<file path="src/rtl/shake_client_arbiter.sv">
// Round-robin arbiter sharing one SHAKE core between several word-streaming clients.
// A grant holds one client on both the load and result paths until the core reports done.
module shake_client_arbiter #(
    parameter int N_CLIENTS = 2,
    parameter int W         = 64
) (
    input  logic                   clk,
    input  logic                   rst,
    input  logic [N_CLIENTS-1:0]   req_valid_in,
    input  logic [N_CLIENTS*W-1:0] req_data_in,
    output logic [N_CLIENTS-1:0]   req_ready_out,
    output logic                   core_valid_out,
    output logic [W-1:0]           core_data_out,
    input  logic                   core_ready_in,
    input  logic                   core_result_valid_in,
    input  logic [W-1:0]           core_result_data_in,
    output logic                   core_result_ready_out,
    input  logic                   core_done_in,
    output logic [N_CLIENTS-1:0]   resp_valid_out,
    output logic [W-1:0]           resp_data_out,
    input  logic [N_CLIENTS-1:0]   resp_ready_in,
    output logic [N_CLIENTS-1:0]   grant_out,
    output logic                   busy_out
);

    localparam int IW = $clog2(N_CLIENTS);

    typedef enum logic [0:0] {
        IDLE    = 1'b0,
        GRANTED = 1'b1
    } state_t;

    state_t               r_state;
    state_t               w_state_next;
    logic [N_CLIENTS-1:0] r_grant;
    logic [N_CLIENTS-1:0] w_grant_next;
    logic [IW-1:0]        r_last_grant;
    logic [IW-1:0]        w_last_grant_next;

    logic [IW-1:0]        w_cand;
    logic [IW-1:0]        w_pick_idx;
    logic                 w_pick_found;
    logic [IW-1:0]        w_gidx;
    logic                 w_granted;

    always_ff @(posedge clk or negedge rst) begin
        if (!rst) begin
            r_state      <= IDLE;
            r_grant      <= '0;
            r_last_grant <= IW'(N_CLIENTS - 1);
        end else begin
            r_state      <= w_state_next;
            r_grant      <= w_grant_next;
            r_last_grant <= w_last_grant_next;
        end
    end

    // Search upward from the client after the last one served, wrapping at N_CLIENTS.
    always_comb begin
        w_cand       = r_last_grant;
        w_pick_idx   = r_last_grant;
        w_pick_found = 1'b0;
        for (int k = 0; k < N_CLIENTS; k++) begin
            w_cand = (w_cand == IW'(N_CLIENTS - 1)) ? '0 : w_cand + 1'b1;
            if (!w_pick_found && req_valid_in[w_cand]) begin
                w_pick_found = 1'b1;
                w_pick_idx   = w_cand;
            end
        end
    end

    always_comb begin
        w_gidx = '0;
        for (int i = 0; i < N_CLIENTS; i++) begin
            if (r_grant[i]) begin
                w_gidx = IW'(i);
            end
        end
    end

    always_comb begin
        w_state_next      = r_state;
        w_grant_next      = r_grant;
        w_last_grant_next = r_last_grant;
        case (r_state)
            IDLE: begin
                if (w_pick_found) begin
                    w_state_next = GRANTED;
                    w_grant_next = '0;
                    w_grant_next[w_pick_idx] = 1'b1;
                end
            end
            GRANTED: begin
                // Only done releases the grant; the owner's valid dropping just stalls the core.
                if (core_done_in) begin
                    w_state_next      = IDLE;
                    w_grant_next      = '0;
                    w_last_grant_next = w_gidx;
                end
            end
            default: begin
                w_state_next = IDLE;
                w_grant_next = '0;
            end
        endcase
    end

    assign w_granted = (r_state == GRANTED);

    always_comb begin
        core_valid_out        = 1'b0;
        core_data_out         = '0;
        core_result_ready_out = 1'b0;
        resp_data_out         = '0;
        if (w_granted) begin
            core_valid_out        = req_valid_in[w_gidx];
            core_data_out         = req_data_in[w_gidx*W +: W];
            core_result_ready_out = resp_ready_in[w_gidx];
            resp_data_out         = core_result_data_in;
        end
    end

    generate
        for (genvar gi = 0; gi < N_CLIENTS; gi++) begin : g_client
            assign req_ready_out[gi]  = w_granted & r_grant[gi] & core_ready_in;
            assign resp_valid_out[gi] = w_granted & r_grant[gi] & core_result_valid_in;
        end
    endgenerate

    assign grant_out = r_grant;
    assign busy_out  = w_granted;

endmodule

</file>
<file path="config.mk">
export PLATFORM = ihp-sg13g2
export DESIGN_NAME = shake_client_arbiter
export DESIGN_NICKNAME = d
export VERILOG_FILES = /design/src/rtl/shake_client_arbiter.sv
export SDC_FILE = /design/constraint.sdc
export NUM_CORES = 1
export LEC_CHECK = 0
export ABC_AREA = 0
export BUFFER_PORTS_ARGS = -buffer_cell sg13g2_buf_2
export CAP_MARGIN = 20
export CORE_MARGIN = 18
export CORE_UTILIZATION = 29
export DETAILED_ROUTE_END_ITERATION = 8
export HOLD_SLACK_MARGIN = 0.05
export PLACE_DENSITY = 0.82
export SLEW_MARGIN = 20
export SYNTH_ARGS = -nofsm -noshare
export SYNTH_HDL_FRONTEND = slang
export SYNTH_SLANG_ARGS = --single-unit
</file>
<file path="constraint.sdc">
create_clock -name clk -period 0.8 [get_ports clk]
set_clock_uncertainty 0.1 [all_clocks]
set_input_delay 0.04 -clock clk [delete_from_list [all_inputs] [get_ports clk]]
set_output_delay 0.04 -clock clk [all_outputs]
set_load 0.02 [all_outputs]
</file>
# ---- After elaboration in Yosys (flattened, before gate mapping)
# Cells that the tools add are included.
dict set report word_totals {
  regBits 4
  input_bits 201
  output_inout_bits 137
  elab_cells 52
}
dict set report classes {
  n_addsub 2
  n_lt_le_gt_ge 5
  eq_ne 2
  shift 1
  n_mux 27
  bitwise 7
  reduce_logical 5
}
# op n
set op_table {}
lappend op_table {{$mux W64} 2}
lappend op_table {{$shiftx A128 B8 Y64} 1}
lappend op_table {{$mux W1} 20}
lappend op_table {{$lt A1 B2 Y1 const B} 4}
lappend op_table {{$and A1 B1 Y1} 6}
lappend op_table {{$mux W2} 2}
lappend op_table {{$ne A2 B2 Y1 const B} 2}
lappend op_table {{$pmux W2 S2} 1}
lappend op_table {{$reduce_and A2 Y1} 2}
lappend op_table {{$add A1 B1 Y1 const B} 2}
lappend op_table {{$logic_and A1 B1 Y1} 2}
lappend op_table {{$pmux W1 S2} 1}
lappend op_table {{$demux W1 S1} 1}
lappend op_table {{$ge A1 B1 Y1 const B} 1}
lappend op_table {{$logic_not A1 Y1} 1}
lappend op_table {{$not A1 Y1} 1}

# ---- Longest topological paths before layout
# Gate-level depths: netlist of the first run.
dict set report logic_depth {
  word_depth 14
  ltp_mapped 4
  depth_no_buf 3
}

# ---- Worst setup path before layout of the first run
# No wires, ideal clock.
dict set report synth_path {
  path_type {flip-flop to output port}
  startpoint {reg r_grant[1], in the netlist grant_out[1]}
  endpoint {out core_data_out[0]}
  t_arrival_ns 0.658
  required_time_ns 0.660
  setup_slack_ns 0.002
  path_stages_with_launch 5
  path_buffers 2
  path_cell_list {dfrbpq_1 > buf_16 > buf_16 > mux2_1 > and2_1}
}
dict set report synth_between {
  elab_chain_len 3
}
# item line_no
set synth_lines {}
lappend synth_lines {{from (decl)} 35} ;# logic [N_CLIENTS-1:0] r_grant;
lappend synth_lines {{from (signal assigned)} 53} ;# r_grant <= w_grant_next;
lappend synth_lines {{$mux W1} 75} ;# if (r_grant[i]) begin
lappend synth_lines {{$shiftx A128 B8 Y64} 117} ;# core_data_out = req_data_in[w_gidx*W +: W];
lappend synth_lines {{$mux W64} 115} ;# if (w_granted) begin
lappend synth_lines {{to (decl)} 13} ;# output logic [W-1:0] core_data_out,
# No other way between the ends.

# ---- Final worst setup path of the first run
dict set report layout_path {
  startpoint {reg r_grant[1], in the netlist grant_out[1]}
  endpoint {out core_data_out[16]}
}
# The elaborated chain is that of the path after synthesis.

==> results.sh, run 1 <==
export IMPL_setup_viol=140
export IMPL_worstPathRequired_ns=0.66
export IMPL_synthCells=244
export IMPL_tapCellCount=0
export IMPL_syn_to_final_growth_pct=180.9
export IMPL_syn_num_nets=445
export IMPL_drt_initial_drc_count=216
export IMPL_routed_wl_um=21830
export IMPL_nFillCells=379
export IMPL_synthesis_area_um2=3315
export IMPL_grt_setup_unrepaired="true"
export IMPL_synth_distinct_cells=17
export IMPL_fin_cells=630
export IMPL_grt_pass1_wl_um=26440
export IMPL_yosys_warnings=1
export IMPL_cp_common_cell="buf_8"
export IMPL_hpwl_um=15810
export IMPL_cts_sinks=4
export IMPL_cap_violations=0
export IMPL_drive_gt1_share_pct=68.10
export IMPL_syn_area_per_cell_um2=13.59
export IMPL_start_util_pct=29.39
export IMPL_cts_tree="built"
export IMPL_root_buffer="buf_4"
export IMPL_path_cells="buf_8 > buf_8 > mux2_1 > and2_1 > buf_2"
export IMPL_ys_seq_area_share_pct=5.911
export IMPL_grt_use_total_pct=12.11
export IMPL_slew_limit_headroom_pct=95.60
export IMPL_irDropWorstVdd_mv=4.762
export IMPL_p_leak_nw=290.2
export IMPL_drcViolationCount=0
export IMPL_grt_max_degree=9
export IMPL_drtAntennaViolNets=0
export IMPL_antenna_found_initial=0
export IMPL_routed_via_density=5.251
export IMPL_max_freq_mhz=914.6
export IMPL_path_clk_slew_ns=0.03
export IMPL_criticalPathCategory="reg2out"
export IMPL_outcome="complete, but fails checks"
export IMPL_coreArea_um2=11280
export IMPL_dp_cells=604
export IMPL_fin_crit_sh_pct=136.7
export IMPL_io_pins=338
export IMPL_r2r_setup_slack_ns=-0.12
export IMPL_wl_metal3_um=8272
export IMPL_ctsLongestPathBuffers=2
export IMPL_drv_fanout=0
export IMPL_vias=3308
export IMPL_grt_pass1_vias=3094
export IMPL_final_util_pct=82.56
export IMPL_holdCritPathClass="in2reg"
export IMPL_startpoint_type="register"
export IMPL_cts_made_buffers=3
export IMPL_globalplace_congestion=0.6331
export IMPL_dieWidth_um=142.9
export IMPL_grt_overflow=0
export IMPL_die_h_um=142.9
export IMPL_nets=833
export IMPL_cp_arrival_ns=0.95
export IMPL_htree_num_levels=1
export IMPL_rows=28
export IMPL_crit_family="buffers and inverters"
export IMPL_hold_viol_final=0
export IMPL_setup_tns_final_ns=-27.02
export IMPL_cp_num_buf_inv=3
export IMPL_max_stage_delay_ns=0.23
export IMPL_diodes=0
export IMPL_violations="negative setup slack"
export IMPL_clk_latency_ns=0.16
export IMPL_powerDensity_nw_per_um2=559.6
export IMPL_tightest_slew_ns=0.1103
export IMPL_worst_slack_ns=-0.2933
export IMPL_end_kind="output port"
export IMPL_metal4_length_um=1062
export IMPL_min_period_ns=1.093
export IMPL_slew_violations=0
export IMPL_cp_max_fo=8
export IMPL_routedWlPerCell_um=34.64
export IMPL_wl_metal2_um=12460
export IMPL_slowest_stage="dfrbpq_2"
export IMPL_die_area_um2=20420
export IMPL_io_buffer_count=337
export IMPL_total_power_mw=5.210
export IMPL_ys_seq_elements=4
export IMPL_dr_pass1_iters=5
export IMPL_post_place_ws_ns=-0.1768
==> cell usage in the layout, fill, tap and decap left out <==
master / Yosys / routed
inv_1: 1 / 1
nand2b_1: 2 / 2
dlygate4sd3_1: 0 / 5
and2_2: 0 / 27
nand2_1: 3 / 2
nand3b_1: 1 / 1
buf_8: 3 / 123
nand2_2: 0 / 1
a22oi_1: 2 / 2
nor2b_1: 1 / 1
nor2_2: 0 / 1
buf_4: 0 / 3
mux2_1: 66 / 66
and2_1: 130 / 103
and3_1: 4 / 4
buf_2: 13 / 246
dfrbpq_2: 0 / 2
dfrbpq_1: 4 / 2
nand3_1: 1 / 1
buf_1: 1 / 8
buf_16: 8 / 26
o21ai_1: 3 / 3
==> worst reg2reg max path: cells and delay by family, from the launching register on <==
family | cells | stage delay (ns)
and+or+nand+nor | 1 | 0.09
AOI/OAI and AO/OA | 1 | 0.10
buffers and inverters | 4 | 0.30
DFF | 1 | 0.20
==> flip-flops by register name, indices dropped and copies added (netlist names) <==
| register | flops |
|---|---|
| grant_out | 2 |
| busy_out | 1 |
| r_last_grant | 1 |
==> where the power goes <==
group	switching (mW)	total, mW	internal [mW]
clock network	0.0571	0.193	0.136
logic	1.65	4.67	3.02
registers	0.0307	0.346	0.315
==> metal layers <==
metal / global-route usage [%] / part of all wire, % / vias to the layer above
Metal2: 33.56 / 57 / 1570
Metal3: 16.52 / 38 / 162
Metal5: 0 / 0.15 / -
Metal4: 0.4838 / 4.9 / 2
Metal1: - / - / 1574
==> cell usage after synthesis <==
| cell type | instances | area share [%] |
|---|---|---|
| and2_1 | 130 | 36 |
| mux2_1 | 66 | 36 |
| buf_2 | 13 | 3.6 |
| buf_16 | 8 | 11 |
| and3_1 | 4 | 1.5 |
| dfrbpq_1 | 4 | 5.9 |
| buf_8 | 3 | 2.1 |
| nand2_1 | 3 | 0.66 |
| o21ai_1 | 3 | 0.82 |
| a22oi_1 | 2 | 0.65 |
| nand2b_1 | 2 | 0.55 |
| buf_1 | 1 | 0.22 |
| inv_1 | 1 | 0.16 |
| nand3_1 | 1 | 0.27 |
| nand3b_1 | 1 | 0.38 |
| nor2_1 | 1 | 0.22 |
| nor2b_1 | 1 | 0.27 |
==> what timing repair did <==
action | 4_1_cts | 5_1_grt
gates resized for setup | 131 | 83
setup buffers | 8 | 14
hold endpoints to repair | 8 | 0
pin swaps | 51 | 25
hold buffers | 5 | 0
endpoints found under the setup margin | 139 | 139
cloned | 0 | 0
==> kinds of logic (layout without fill, tap and decap cells) <==
logic type / count (synthesis) / after routing / synth area share, %
AOI/OAI and AO/OA: 5 / 5 / 1.476
buffers and inverters: 26 / 412 / 17.02
muxes: 66 / 66 / 36.13
and+or+nand+nor: 143 / 143 / 39.46
DFF: 4 / 4 / 5.911
==> cell type report <==
class,instances,area (um^2),share of cell area [%]
Clock buffer,3,43.55,0.4677
Multi-Input combinational cell,214,2611,28.04
Inverter,1,5.443,0.05846
Timing Repair Buffer,408,6452,69.29
Sequential cell,4,199.6,2.143
==> path summary, 6_finish.rpt <==
kind	startpoint	end	depth (start not counted)
worst max register to register	busy_out	grant_out[1]	6
worst max-delay path	grant_out[1]	core_data_out[16]	5
min in group asynchronous	rst	grant_out[1]	2
worst min-delay path	req_valid_in[0]	grant_out[1]	3
worst min register to register	r_last_grant	r_last_grant	2
max in group asynchronous	rst	grant_out[0]	2
==> through the flow <==
stage                     hold WS (ns)  instance area, um^2
after global placement          0.1106                 6532
after floorplan                0.02369                 3315
after CTS                      0.05601                 8370
final                          0.05848                 9312
after detailed placement        0.1217                 6532
after global routing           0.08329                 9312
No activity file was read; power rests on OpenSTA's default activity.
==> run 2, diff against run 1 <==
- CTS_BUF_LIST: not set -> sg13g2_buf_16
- clock period: 0.8 -> 0.9 ns (I/O delays scaled with it)
==> results.sh, run 2 (synthesis results as in run 1) <==
export IMPL_cts_tree="built"
export IMPL_min_from="req_valid_in[0]"
export IMPL_dieWidth_um=142.9
export IMPL_grt_pass1_wl_um=27010
export IMPL_cp_common_cell="buf_8"
export IMPL_powerDensity_nw_per_um2=543.3
export IMPL_dr_pass1_iters=4
export IMPL_irDropWorstVdd_mv=5.981
export IMPL_cts_made_buffers=3
export IMPL_p_leak_nw=297.0
export IMPL_drcViolationCount=0
export IMPL_cap_violations=0
export IMPL_diodes=0
export IMPL_end_kind="output port"
export IMPL_hold_end="grant_out[0]"
export IMPL_largest_reg_flops=2
export IMPL_syn_to_final_growth_pct=180.2
export IMPL_die_area_um2=20420
export IMPL_routed_wl_um=22410
export IMPL_routed_via_density=5.258
export IMPL_ctsLongestPathBuffers=2
export IMPL_io_pins=338
export IMPL_holdCritPathClass="in2reg"
export IMPL_violations="negative setup slack"
export IMPL_r2r_end="grant_out[1]"
export IMPL_crit_family="buffers and inverters"
export IMPL_final_cell_mix="buf_2, buf_8, and2_1, mux2_1, and2_2"
export IMPL_grt_pass1_vias=3175
export IMPL_fin_crit_sh_pct=117.1
export IMPL_hold_viol_final=0
export IMPL_grt_max_degree=9
export IMPL_drtAntennaViolNets=0
export IMPL_final_util_pct=82.35
export IMPL_drv_fanout=0
export IMPL_cts_sinks=4
export IMPL_max_freq_mhz=948.9
export IMPL_criticalPathCategory="reg2out"
export IMPL_routedWlPerCell_um=35.69
export IMPL_drt_initial_drc_count=251
export IMPL_clk_latency_ns=0.11
export IMPL_grt_setup_unrepaired="true"
export IMPL_min_period_ns=1.054
export IMPL_tapCellCount=0
export IMPL_cp_num_buf_inv=3
export IMPL_final_common_cell="buf_2"
export IMPL_drive_gt1_share_pct=68.63
export IMPL_r2r_setup_slack_ns=-0.01
export IMPL_globalplace_congestion=0.6312
export IMPL_grt_overflow=0
export IMPL_nets=831
export IMPL_hpwl_um=15720
export IMPL_start_util_pct=29.39
export IMPL_vias=3302
export IMPL_coreArea_um2=11280
export IMPL_htree_num_levels=1
export IMPL_fin_hold_ws_ns=0.07600
export IMPL_cp_arrival_ns=0.91
export IMPL_die_h_um=142.9
export IMPL_slew_limit_headroom_pct=94.44
export IMPL_cp_max_fo=8
export IMPL_setup_viol=123
export IMPL_grt_use_total_pct=12.40
export IMPL_r2r_cells=4
export IMPL_rr_startpoint="busy_out"
export IMPL_io_buffer_count=337
export IMPL_startpoint_type="register"
export IMPL_path_clk_slew_ns=0.02
export IMPL_slew_violations=0
export IMPL_max_stage_delay_ns=0.23
export IMPL_antenna_found_initial=0
export IMPL_path_cells="buf_8 > buf_16 > mux2_1 > and2_1 > buf_8"
export IMPL_worstPathRequired_ns=0.75
export IMPL_worst_slack_ns=-0.1539
export IMPL_outcome="complete, but fails checks"
export IMPL_tightest_slew_ns=0.1393
export IMPL_root_buffer="buf_16"
export IMPL_slowest_stage="dfrbpq_2"
export IMPL_min_path_cells=3
export IMPL_rows=28
## run 2: worst max-delay path by stage
stage | from | to | slack (ns) | depth (start not counted)
after floorplan | grant_out[1] | core_data_out[0] | 0.1 | 4
after global placement | grant_out[1] | core_data_out[13] | -0.06 | 5
after detailed placement | grant_out[1] | core_data_out[13] | -0.09 | 5
after CTS | grant_out[1] | core_data_out[7] | -0.14 | 5
after global routing | grant_out[1] | core_data_out[13] | -0.20 | 5
final | grant_out[1] | core_data_out[13] | -0.15 | 5
## run 2: timing repair
action	4_1_cts	5_1_grt
gates resized for setup	104	114
setup endpoints to repair	123	128
gates cloned	0	0
setup buffers	12	10
hold buffers	3	0
pin swaps	47	21
hold endpoints to repair	7	0
## run 2: per-layer routing
layer	up-vias	wire, um	track usage (%)
Metal1	1567	-	-
Metal2	1582	12770	35.34
Metal3	153	8306	16.34
Metal4	0	1332	0.2304
Metal5	-	0	0
## run 2: layout make-up
type	instances	area, um^2
Timing Repair Buffer	406	6336
Clock buffer	3	136.1
Multi-Input combinational cell	214	2611
Fill cell	363	1990
Sequential cell	4	199.6
Inverter	1	5.443
## run 2: report_power, final
part           internal [mW]  switching (mW)
combinational           2.69            1.48
sequential             0.281          0.0268
clock                  0.483          0.0871
## run 2: stage by stage
step | std cells | setup TNS [ns] | total power, mW | setup WS, ns | instance area (um^2)
after floorplan | 244 | 0 | 1.926 | 0.09702 | 3315
after global placement | 603 | -1.384 | 2.780 | -0.06289 | 6459
after detailed placement | 603 | -2.233 | 2.829 | -0.08657 | 6459
after CTS | 621 | -7.442 | 4.296 | -0.1351 | 8101
after global routing | 628 | -15.17 | 5.226 | -0.2033 | 9288
final | 628 | -10.20 | 5.046 | -0.1539 | 9288
## run 2: worst register-to-register path, stage by stage, from the launching register on
cell	delay [ns]
dfrbpq_2	0.22
buf_1	0.17
nand2b_1	0.12
nand3_1	0.10
o21ai_1	0.07
